$ cat src/rtl/vga_pkg.sv
// Shared 640x480@60 Hz timing constants, coordinate type and visible-area helper
// for the FlappyBox display pipeline.
package vga_pkg;

  localparam int unsigned HDisplay = 640;
  localparam int unsigned HFront   = 16;
  localparam int unsigned HSync    = 96;
  localparam int unsigned HBack    = 48;
  localparam int unsigned VDisplay = 480;
  localparam int unsigned VFront   = 10;
  localparam int unsigned VSync    = 2;
  localparam int unsigned VBack    = 33;
  localparam int unsigned ClkDiv   = 4;

  localparam int unsigned HTotal = HDisplay + HFront + HSync + HBack;
  localparam int unsigned VTotal = VDisplay + VFront + VSync + VBack;

  localparam int unsigned CoordW = 10;
  typedef logic [CoordW-1:0] coord_t;

  // Exclusive upper bounds of the visible area, shared with the overlay stages.
  localparam coord_t XVisLimit = coord_t'(HDisplay);
  localparam coord_t YVisLimit = coord_t'(VDisplay);

  function automatic logic in_visible(coord_t px, coord_t py, coord_t w, coord_t h);
    return (px < w) && (py < h);
  endfunction

endpackage

$ cat src/rtl/pixel_tick_gen.sv
// Pixel-rate enable. With VGA_CLKDIV_EN defined a 0..CLK_DIV-1 divider drives p_tick_o;
// otherwise clk_i is already the pixel clock and p_tick_o is constant 1.
module pixel_tick_gen #(
  parameter int unsigned CLK_DIV = vga_pkg::ClkDiv
) (
  input  logic clk_i,
  input  logic reset_ni,
  output logic p_tick_o
);

`ifdef VGA_CLKDIV_EN
  localparam int unsigned DivW = (CLK_DIV > 1) ? $clog2(CLK_DIV) : 1;
  localparam logic [DivW-1:0] DivMax = DivW'(CLK_DIV - 1);

  logic [DivW-1:0] div_cnt_q;

  always_ff @(posedge clk_i) begin
    if (!reset_ni) begin
      div_cnt_q <= '0;
    end else if (div_cnt_q == DivMax) begin
      div_cnt_q <= '0;
    end else begin
      div_cnt_q <= div_cnt_q + DivW'(1);
    end
  end

  assign p_tick_o = (div_cnt_q == DivMax);
`else
  // No divider in this build; clock, reset and ratio are intentionally ignored.
  localparam int unsigned UnusedClkDiv = CLK_DIV;
  logic unused_tick_inputs;
  assign unused_tick_inputs = ^{clk_i, reset_ni};

  assign p_tick_o = 1'b1;
`endif

endmodule

$ cat src/rtl/vga_sync.sv
// 640x480@60 Hz VGA timing: h/v counters, registered active-low syncs, visible flag and
// per-frame tick. Pixel-rate divider enabled by VGA_CLKDIV_EN (see pixel_tick_gen).
module vga_sync
  import vga_pkg::*;
#(
  parameter int unsigned H_DISPLAY = HDisplay,
  parameter int unsigned H_FRONT   = HFront,
  parameter int unsigned H_SYNC    = HSync,
  parameter int unsigned H_BACK    = HBack,
  parameter int unsigned V_DISPLAY = VDisplay,
  parameter int unsigned V_FRONT   = VFront,
  parameter int unsigned V_SYNC    = VSync,
  parameter int unsigned V_BACK    = VBack,
  parameter int unsigned CLK_DIV   = ClkDiv
) (
  input  logic              clk,
  input  logic              reset_n,
  output logic              hsync,
  output logic              vsync,
  output logic              video_on,
  output logic              p_tick,
  output logic              frame_tick,
  output logic [CoordW-1:0] x,
  output logic [CoordW-1:0] y
);

  localparam int unsigned H_TOTAL = H_DISPLAY + H_FRONT + H_SYNC + H_BACK;
  localparam int unsigned V_TOTAL = V_DISPLAY + V_FRONT + V_SYNC + V_BACK;

  localparam coord_t HMax       = coord_t'(H_TOTAL - 1);
  localparam coord_t VMax       = coord_t'(V_TOTAL - 1);
  localparam coord_t HVis       = coord_t'(H_DISPLAY);
  localparam coord_t VVis       = coord_t'(V_DISPLAY);
  localparam coord_t HSyncStart = coord_t'(H_DISPLAY + H_FRONT);
  localparam coord_t HSyncEnd   = coord_t'(H_DISPLAY + H_FRONT + H_SYNC - 1);
  localparam coord_t VSyncStart = coord_t'(V_DISPLAY + V_FRONT);
  localparam coord_t VSyncEnd   = coord_t'(V_DISPLAY + V_FRONT + V_SYNC - 1);

  coord_t h_count_q, h_count_d;
  coord_t v_count_q, v_count_d;
  logic   hsync_q, hsync_d;
  logic   vsync_q, vsync_d;

  pixel_tick_gen #(
    .CLK_DIV (CLK_DIV)
  ) u_pixel_tick_gen (
    .clk_i    (clk),
    .reset_ni (reset_n),
    .p_tick_o (p_tick)
  );

  always_comb begin
    h_count_d = h_count_q;
    v_count_d = v_count_q;
    if (p_tick) begin
      if (h_count_q == HMax) begin
        h_count_d = '0;
        v_count_d = (v_count_q == VMax) ? '0 : v_count_q + coord_t'(1);
      end else begin
        h_count_d = h_count_q + coord_t'(1);
      end
    end
  end

  // Syncs decode the next counts so their edges line up with the x/y update.
  always_comb begin
    hsync_d = !((h_count_d >= HSyncStart) && (h_count_d <= HSyncEnd));
    vsync_d = !((v_count_d >= VSyncStart) && (v_count_d <= VSyncEnd));
  end

  always_ff @(posedge clk) begin
    if (!reset_n) begin
      h_count_q <= '0;
      v_count_q <= '0;
      hsync_q   <= 1'b1;
      vsync_q   <= 1'b1;
    end else begin
      h_count_q <= h_count_d;
      v_count_q <= v_count_d;
      hsync_q   <= hsync_d;
      vsync_q   <= vsync_d;
    end
  end

  assign x          = h_count_q;
  assign y          = v_count_q;
  assign hsync      = hsync_q;
  assign vsync      = vsync_q;
  assign video_on   = in_visible(h_count_q, v_count_q, HVis, VVis);
  assign frame_tick = p_tick && (h_count_q == HMax) && (v_count_q == VMax);

endmodule

$ cat config.mk
export PLATFORM = asap7
export DESIGN_NAME = vga_sync
export DESIGN_NICKNAME = d
export VERILOG_FILES = /design/src/rtl/vga_pkg.sv /design/src/rtl/pixel_tick_gen.sv /design/src/rtl/vga_sync.sv
export SDC_FILE = /design/constraint.sdc
export NUM_CORES = 1
export LEC_CHECK = 0
export BUFFER_PORTS_ARGS = -buffer_cell BUFx2_ASAP7_75t_R
export CORE_ASPECT_RATIO = 1.1
export CORE_UTILIZATION = 32
export CORNER = BC
export CTS_CLUSTER_SIZE = 10
export DETAILED_ROUTE_END_ITERATION = 16
export PLACE_DENSITY_LB_ADDON = 0.05
export RECOVER_POWER = 25
export SLEW_MARGIN = 25
export SYNTH_ARGS = -nofsm -noshare
export SYNTH_HDL_FRONTEND = slang
export SYNTH_SLANG_ARGS = --single-unit
$ cat constraint.sdc
# times in ps, capacitances in fF
create_clock -name clk -period 270 [get_ports clk]
set_input_delay 54 -clock clk [delete_from_list [all_inputs] [get_ports clk]]
set_output_delay 54 -clock clk [all_outputs]
set_load 3 [all_outputs]
# Word level (Yosys, flattened, before mapping)
# Cells that the tools add are included.
[word_totals]
mem_bits_ro = 0
output_inout_bits = 25
n_memories = 0
latch_bits = 0
regBits = 22
inputBits = 2
ramBits = 0
[op_classes]
mul = 0
n_reduce_logical = 6
eq_ne = 2
n_addsub = 2
n_div = 0
shift = 0
n_lt_le_gt_ge = 6
bitwise_logic = 0
mux = 3
[op_table]
columns = ["op", "n"]
rows = [
  ["10-bit two-way mux", 3],
  ["10-bit by 1-bit adder with 10-bit output (second input constant)", 2],
  ["10-bit equality test (second input constant)", 2],
  ["10-bit >= comparator (second input constant)", 1],
  ["10-bit by 9-bit >= comparator with 1-bit output (second input constant)", 1],
  ["10-bit <= comparator (second input constant)", 1],
  ["10-bit by 9-bit <= comparator with 1-bit output (second input constant)", 1],
  ["10-bit less-than comparator (second input constant)", 1],
  ["10-bit by 9-bit less-than comparator with 1-bit output (second input constant)", 1],
  ["1-bit logical AND", 4],
  ["1-bit logical NOT", 2],
]

# Depth between registers and ports, before layout
# Gate-level depths: netlist of the first run.
[logic_depth]
ltp_word = 6
depth_mapped = 7
mapped_depth_nobuf = 5

# Cells and area by module
# A second synthesis of the first run with hierarchy kept.
[unflattened]
hier_cells = 136
area_unflattened_um2 = 16.213
[modules_own_cells]
columns = ["module", "seq_area_each_um2", "area_per_inst_um2", "cells_each", "n_inst"]
rows = [
  ["vga_sync", 6.415, 16.096, 134, 1],
  ["pixel_tick_gen", 0.000, 0.117, 2, 1],
]

# Worst setup path before layout of the first run
# Ideal clock, no wire load.
[synth_path]
path_type = "reg-to-output"
start = "reg h_count_q[4] (netlist: x[4])"
end = "out frame_tick"
n_path_buf = 1
slack_ps = 13.2
required_ps = 216.0
path_stages_with_launch = 6
arrival_time_ps = 202.8
path_cell_list = "DFFHQNx1 > OR5x1 > OR5x1 > BUFx2 > OR4x1 > INVx1"
[synth_via]
elab_chain_cells = 2
[synth_rtl]
columns = ["item", "line_no", "source"]
rows = [
  ["from (decl)", "vga_sync.sv:39", "coord_t h_count_q, h_count_d;"],
  ["from (signal assigned)", "vga_sync.sv:78", "h_count_q <= h_count_d;"],
  ["10-bit equality test", "vga_sync.sv:90", "assign frame_tick = p_tick && (h_count_q == HMax) && (v_count_q == VMax);"],
  ["1-bit logical AND", "vga_sync.sv:90", ""],
  ["to (decl)", "vga_sync.sv:22", "output logic frame_tick,"],
]
# No other way between the ends.

# Worst setup path in the final report of the first run
# Same ends and word-level chain as after synthesis.

==> results of run 1 <==
-- layer usage --
layer,global-route usage,vias up,share of wire
M6,0,0,0
M4,0.0208,15,0.080
M5,0.0167,0,0.028
M7,0,-,0
M1,-,536,-
M2,0.109,702,0.40
M3,0.104,61,0.49
-- synth_stat cells, types with 2 or more instances --
| library cell | count |
|---|---|
| NOR2x1 | 6 |
| OAI21x1 | 3 |
| OA211x2 | 2 |
| AO21x1 | 6 |
| OR5x1 | 5 |
| INVx1 | 24 |
| AND3x1 | 12 |
| BUFx2 | 6 |
| DFFHQNx1 | 22 |
| AND5x1 | 2 |
| AND2x2 | 5 |
| OR4x1 | 9 |
| AND4x1 | 2 |
| XNOR2x2 | 8 |
| OR3x1 | 10 |
| OR2x2 | 3 |
| NAND2x1 | 7 |
| NOR3x1 | 3 |
-- worst reg2reg max path: stages (launching register included) --
cell and delay (ps):
DFFHQNx1 43, BUFx2 23, OR4x1 37, OR5x1 47, OR4x1 29, OA211x2 27, OR5x1 32
-- cell families (layout without fill, tap and decap cells) --
family / after synthesis / after routing / share of synthesized area
and+or+nand+nor: 65 / 65 / 0.366
buffers and inverters: 31 / 62 / 0.0944
xor gates and xnor gates: 9 / 9 / 0.0834
AOI/OAI and AO/OA: 13 / 13 / 0.0826
DFF: 22 / 22 / 0.371
other: 1 / 1 / 0.00253
-- per-stage QoR --
| step | hold WS (ps) | util | setup slack [ps] | power (uW) | area [um2] |
|---|---|---|---|---|---|
| 2_1_floorplan | 48.2 | - | 13.2 | 141 | 17.3 |
| 3_3_place_gp | 43.6 | 0.391 | 29.9 | 144 | 20.6 |
| 3_5_place_dp | 43.6 | 0.391 | 27.6 | 144 | 20.6 |
| 4_1_cts | 45.2 | 0.403 | 4.86 | 204 | 21.2 |
| 5_1_grt | 45.6 | 0.404 | 2.66 | 208 | 21.3 |
| 6_report | 44.3 | 0.404 | 9.73 | 202 | 21.3 |
-- cell type report --
cell class | instances | area (um2) | area share
clock buffers | 4 | 0.335 | 0.0158
inverters | 24 | 1.05 | 0.0494
multi-input cells | 87 | 9.21 | 0.433
flip-flops and latches | 22 | 6.42 | 0.302
well taps | 56 | 1.63 | 0.0768
tie cells | 1 | 0.0437 | 0.00206
repair buffers | 34 | 2.57 | 0.121
-- power by group --
| group | total, uW | switching [uW] | internal (uW) |
|---|---|---|---|
| clock | 63.5 | 39.4 | 24.1 |
| combinational | 14.0 | 8.04 | 5.95 |
| sequential | 125 | 0.945 | 124 |
-- cells in the final DEF, fill, tap and decap left out --
| master | count |
|---|---|
| NOR2x1 | 6 |
| XOR2x2 | 1 |
| OAI21x1 | 3 |
| OA21x2 | 1 |
| OR3x1 | 10 |
| AND3x1 | 12 |
| BUFx4f | 1 |
| TIEHIx1 | 1 |
| AND4x1 | 2 |
| OR5x1 | 5 |
| DFFHQNx1 | 22 |
| AO21x1 | 6 |
| AND5x1 | 2 |
| AND2x2 | 5 |
| BUFx3 | 6 |
| OA211x2 | 2 |
| NAND3x1 | 1 |
| OR4x1 | 9 |
| NOR3x1 | 3 |
| NAND2x1 | 7 |
| INVx1 | 24 |
| XNOR2x2 | 8 |
| OR2x2 | 3 |
| OA31x2 | 1 |
| BUFx2 | 31 |
-- worst min-delay path by stage --
stage / startpoint / end / slack (ps) / cells after the start
after global routing: x[0]$_SDFF_PN0_ / x[0]$_SDFF_PN0_ / 46 / 1
final: x[0]$_SDFF_PN0_ / x[0]$_SDFF_PN0_ / 44 / 1
after detailed placement: x[0]$_SDFF_PN0_ / x[0]$_SDFF_PN0_ / 44 / 1
after CTS: x[0]$_SDFF_PN0_ / x[0]$_SDFF_PN0_ / 45 / 1
after global placement: x[0]$_SDFF_PN0_ / x[0]$_SDFF_PN0_ / 44 / 1
after floorplan: x[3]$_SDFF_PN0_ / x[3]$_SDFF_PN0_ / 48 / 2
-- registers in the layout (all words and copies together) (netlist names) --
signal / flops
vsync: 1
x: 10
hsync: 1
y: 10
-- what timing repair did --
item / in CTS / in global routing
pin swaps: 1 / 1
endpoints found under the hold margin: 0 / 0
setup buffers: 3 / 1
gates resized for setup: 0 / 0
setup endpoints to repair: 1 / 1
==> impl_metrics.yaml, run 1 <==
status:
  status: "finished, final reports clean"
clocking:
  cts_tree: "done"
  postCtsHoldBufs: 0
  clk_latency_ps: 36
  root_buffer: "BUFx2"
  path_clk_slew_ps: 29
  cts_buffers: 3
  ctsLongestPathBuffers: 2
  clock-sinks: 22
  htree_num_levels: 1
flow_run:
  drv_cap: 0
global_routing:
  grt_max_degree: 21
  grt_usage: 0.0513
  grt_pass1_wl_um: 578
  grt.overflow.total: 0
  grt_pass1_vias: 1264
yosys:
  synth_area_leader_cell: "DFFHQNx1"
  syn_area_um2: 17.3
  synthesis.nets: 143
  ys.flop_type: "DFFHQNx1"
  ys_seq_area_frac: 0.371
  syn_inst: 141
  async_flop_share: 0
  ys_types: 24
  synth.area.top_cells: "DFFHQNx1 37%, XNOR2x2 7.4%, AND3x1 6.1%"
  yosys_register_bits: 22
  synth.avg_cell_area_um2: 0.123
  ys_warn_count: 1
  synth_top_area_share: 0.371
floorplan:
  die_x_um: 9.01
  fp.dieH_um: 9.71
  initial_core_util: 0.329
  dieArea_um2: 87.5
  rows: 28
  coreArea_um2: 52.7
  num_io_pins: 27
setup_path:
  cpPeakStageDelay_ps: 42
  rr_endpoint: "vsync$_SDFF_PN1_"
  crit_path_end: "frame_tick"
  crit_chain: "OR5x1 -> OR5x1 -> OR4x1 -> INVx1 -> BUFx2"
  cp-start-kind: "flip-flop"
  slowest_stage: "DFFHQNx1"
  cp_max_fo: 2
  r2r_setup_slack_ps: 34
  cp.required_ps: 216
  crit_buf_inv: 2
  critPathTopFamily: "simple AND/OR/NAND/NOR gates"
  critical_path.startpoint: "x[4]$_SDFF_PN0_"
  worstSetupEndpointType: "output port"
  cp.arrival_ps: 206
  worst-setup-path-type: "flip-flop to output port"
  ff2ff_path_depth: 6
  r2r_start: "x[0]$_SDFF_PN0_"
  crit_path_frequent_cell: "OR5x1"
  path_depth: 5
layout:
  drive_above_1_share: 0.343
  final_cells: 228
  nets: 175
  syn2layout_area_growth_pct: 22.8
  antennaDiodeCount: 0
  fillers: 291
timing:
  rsz0062_at_grt: "false"
  setup-tns-final_ps: 0
  hold_viol_final: 0
  slew_violations: 0
  setup_violations: 0
  period_needed_ps: 260
  fmax_ghz: 3.84
  period_share: 0.964
  slew_headroom: 0.827
  tightest_slew_ps: 55.3
  finClkSkew_ps: 3.05
drt:
  drt-m2-wl_um: 141
  routed-wl-m4_um: 28
  drc: 0
  first_pass_iters: 2
  routed_wl_um: 352
  via_per_inst: 5.76
  routed-via-count: 1314
  drt-initial-drc-count: 26
  routedWlPerCell_um: 1.54
  ant_nets: 0
  wl_m3_um: 171
min_path:
  min_path_type: "flip-flop to flip-flop"
placed_design:
  finalWeightedCongestion: 0.503
  port_buffers: 25
  dp.final_hpwl_um: 273
  dp.cells: 220
pwr:
  ir_drop_mv: 2.31
  cellLeakagePower_uw: 0.0134
  cellPowerDensity_mw_per_mm2: 9510
No activity file was read; power rests on OpenSTA's default activity.
==> inputs of run 2 (changes only) <==
--- a/config.mk
+++ b/config.mk
@@ -7,7 +7,7 @@
 export LEC_CHECK = 0
 export BUFFER_PORTS_ARGS = -buffer_cell BUFx2_ASAP7_75t_R
 export CORE_ASPECT_RATIO = 1.1
-export CORE_UTILIZATION = 32
+export CORE_UTILIZATION = 55
 export CORNER = BC
 export CTS_CLUSTER_SIZE = 10
 export DETAILED_ROUTE_END_ITERATION = 16
==> impl_metrics.yaml, run 2 (synthesis results as in run 1) <==
drt:
  routedWlPerCell_um: 1.54
  drt-initial-drc-count: 44
  via_per_inst: 6.15
  routed-via-count: 1322
  routed_wl_um: 331
  ant_nets: 0
  first_pass_iters: 2
  drc: 0
layout:
  drive_above_1_share: 0.353
  nets: 176
  syn2layout_area_growth_pct: 21.0
  antennaDiodeCount: 0
  final_cell_area_um2: 20.9
  final_cell_mix: "32 x BUFx2, 24 x INVx1, 21 x DFFHQNx1"
  mostFrequentLayoutCell: "BUFx2"
setup_path:
  worstSetupEndpointType: "output port"
  slowest_stage: "DFFHQNx2"
  cpPeakStageDelay_ps: 46
  cp.arrival_ps: 206
  crit_chain: "OR5x1 -> OR5x1 -> OR4x1 -> INVx1 -> BUFx2"
  cp_max_fo: 2
  cp-start-kind: "flip-flop"
  cp.required_ps: 216
  worst-setup-path-type: "flip-flop to output port"
  crit_path_frequent_cell: "OR5x1"
timing:
  period_share: 0.962
  setup_ws_ps: 10.3
  tightest_slew_ps: 54.8
  finClkSkew_ps: 2.99
  hold_viol_final: 0
  setup-tns-final_ps: 0
  slew_headroom: 0.829
  period_needed_ps: 260
  fmax_ghz: 3.85
  slew_violations: 0
  setup_violations: 0
  rsz0062_at_grt: "false"
clocking:
  ctsLongestPathBuffers: 2
  htree_num_levels: 1
  path_clk_slew_ps: 28
  clock-sinks: 22
  cts_buffers: 3
  clk_latency_ps: 36
  cts_tree: "done"
  root_buffer: "BUFx2"
global_routing:
  grt_max_degree: 21
  grt_pass1_vias: 1333
  grt_pass1_wl_um: 562
  m3_usage: 0.159
  grt_usage: 0.0766
  grt.busiest_layer: "M3"
  grt.m4_usage: 0.0293
  grt.overflow.total: 0
  m2_usage: 0.156
status:
  status: "finished, final reports clean"
placed_design:
  place_area_um2: 20.1
  port_buffers: 25
  dp.final_hpwl_um: 251
  finalWeightedCongestion: 0.510
  preCtsSetupSlack_ps: 24.0
floorplan:
  die_x_um: 7.35
  num_io_pins: 27
  dieArea_um2: 57.9
  coreArea_um2: 30.0
  fp.dieH_um: 7.88
  initial_core_util: 0.577
  rows: 21
pwr:
  internal-power_uw: 154
  cellPowerDensity_mw_per_mm2: 9700
  cellLeakagePower_uw: 0.0135
  finalPower_uw: 203
  ir_drop_mv: 5.44
  clkPwrFrac: 0.312
  seqPwrFrac: 0.614
  switching_power_uw: 48.6
  comb_power_share: 0.074
  switching_share: 0.239
flow_run:
  drv_cap: 0
min_path:
  min_path_type: "primary input to flip-flop"
## run 2: through the flow
step,utilization,hold WS (ps),cells
2_1_floorplan,-,48.2,141
3_3_place_gp,0.671,50.5,205
3_5_place_dp,0.671,51.2,205
4_1_cts,0.697,45.5,214
5_1_grt,0.698,46.3,215
6_report,0.698,45.8,215
## run 2: worst max-delay path: cells and delay by family (launching register included)
family / cells / cell delay (ps)
buf+inv: 2 / 24
flops: 1 / 46
simple gates: 3 / 99
## run 2: power groups by stage
stage | Combinational [uW] | Clock, uW | Sequential [uW]
6_report | 15.1 | 63.3 | 125
5_1_grt | 15.7 | 66.8 | 125
4_1_cts | 15.8 | 63.8 | 125
3_5_place_dp | 12.3 | 0 | 131
3_3_place_gp | 12.2 | 0 | 131
2_1_floorplan | 10.6 | 0 | 130
## run 2: cell type report
| type | count | area (um2) |
|---|---|---|
| tie cells | 1 | 0.0437 |
| flip-flops and latches | 22 | 6.43 |
| multi-input cells | 87 | 9.21 |
| clock buffers | 4 | 0.335 |
| well taps | 42 | 1.22 |
| repair buffers | 35 | 2.64 |
| fillers | 186 | 9.07 |
| inverters | 24 | 1.05 |
## run 2: path summary, 6_finish.rpt
path / from / end / slack (ps) / cells after the start
worst min-delay path: reset_n / y[6]$_SDFF_PN0_ / 46 / 2
worst max-delay path: x[0]$_SDFF_PN0_ / frame_tick / 10 / 5
worst max register to register: x[0]$_SDFF_PN0_ / vsync$_SDFF_PN1_ / 31 / 6
worst min register to register: y[6]$_SDFF_PN0_ / y[6]$_SDFF_PN0_ / 55 / 2
## run 2: per-layer routing
metal  routed length, um  vias to the layer above
M7                     0                        -
M5                    14                        0
M6                     0                        0
M2                   116                      684
M1                     -                      538
M4                    33                       17
M3                   167                       83
## run 2: timing repair
item / CTS / global route
setup buffers: 5 / 1
endpoints found under the setup margin: 1 / 1
gates resized for setup: 1 / 0
hold buffers: 0 / 0
pin swaps: 1 / 3
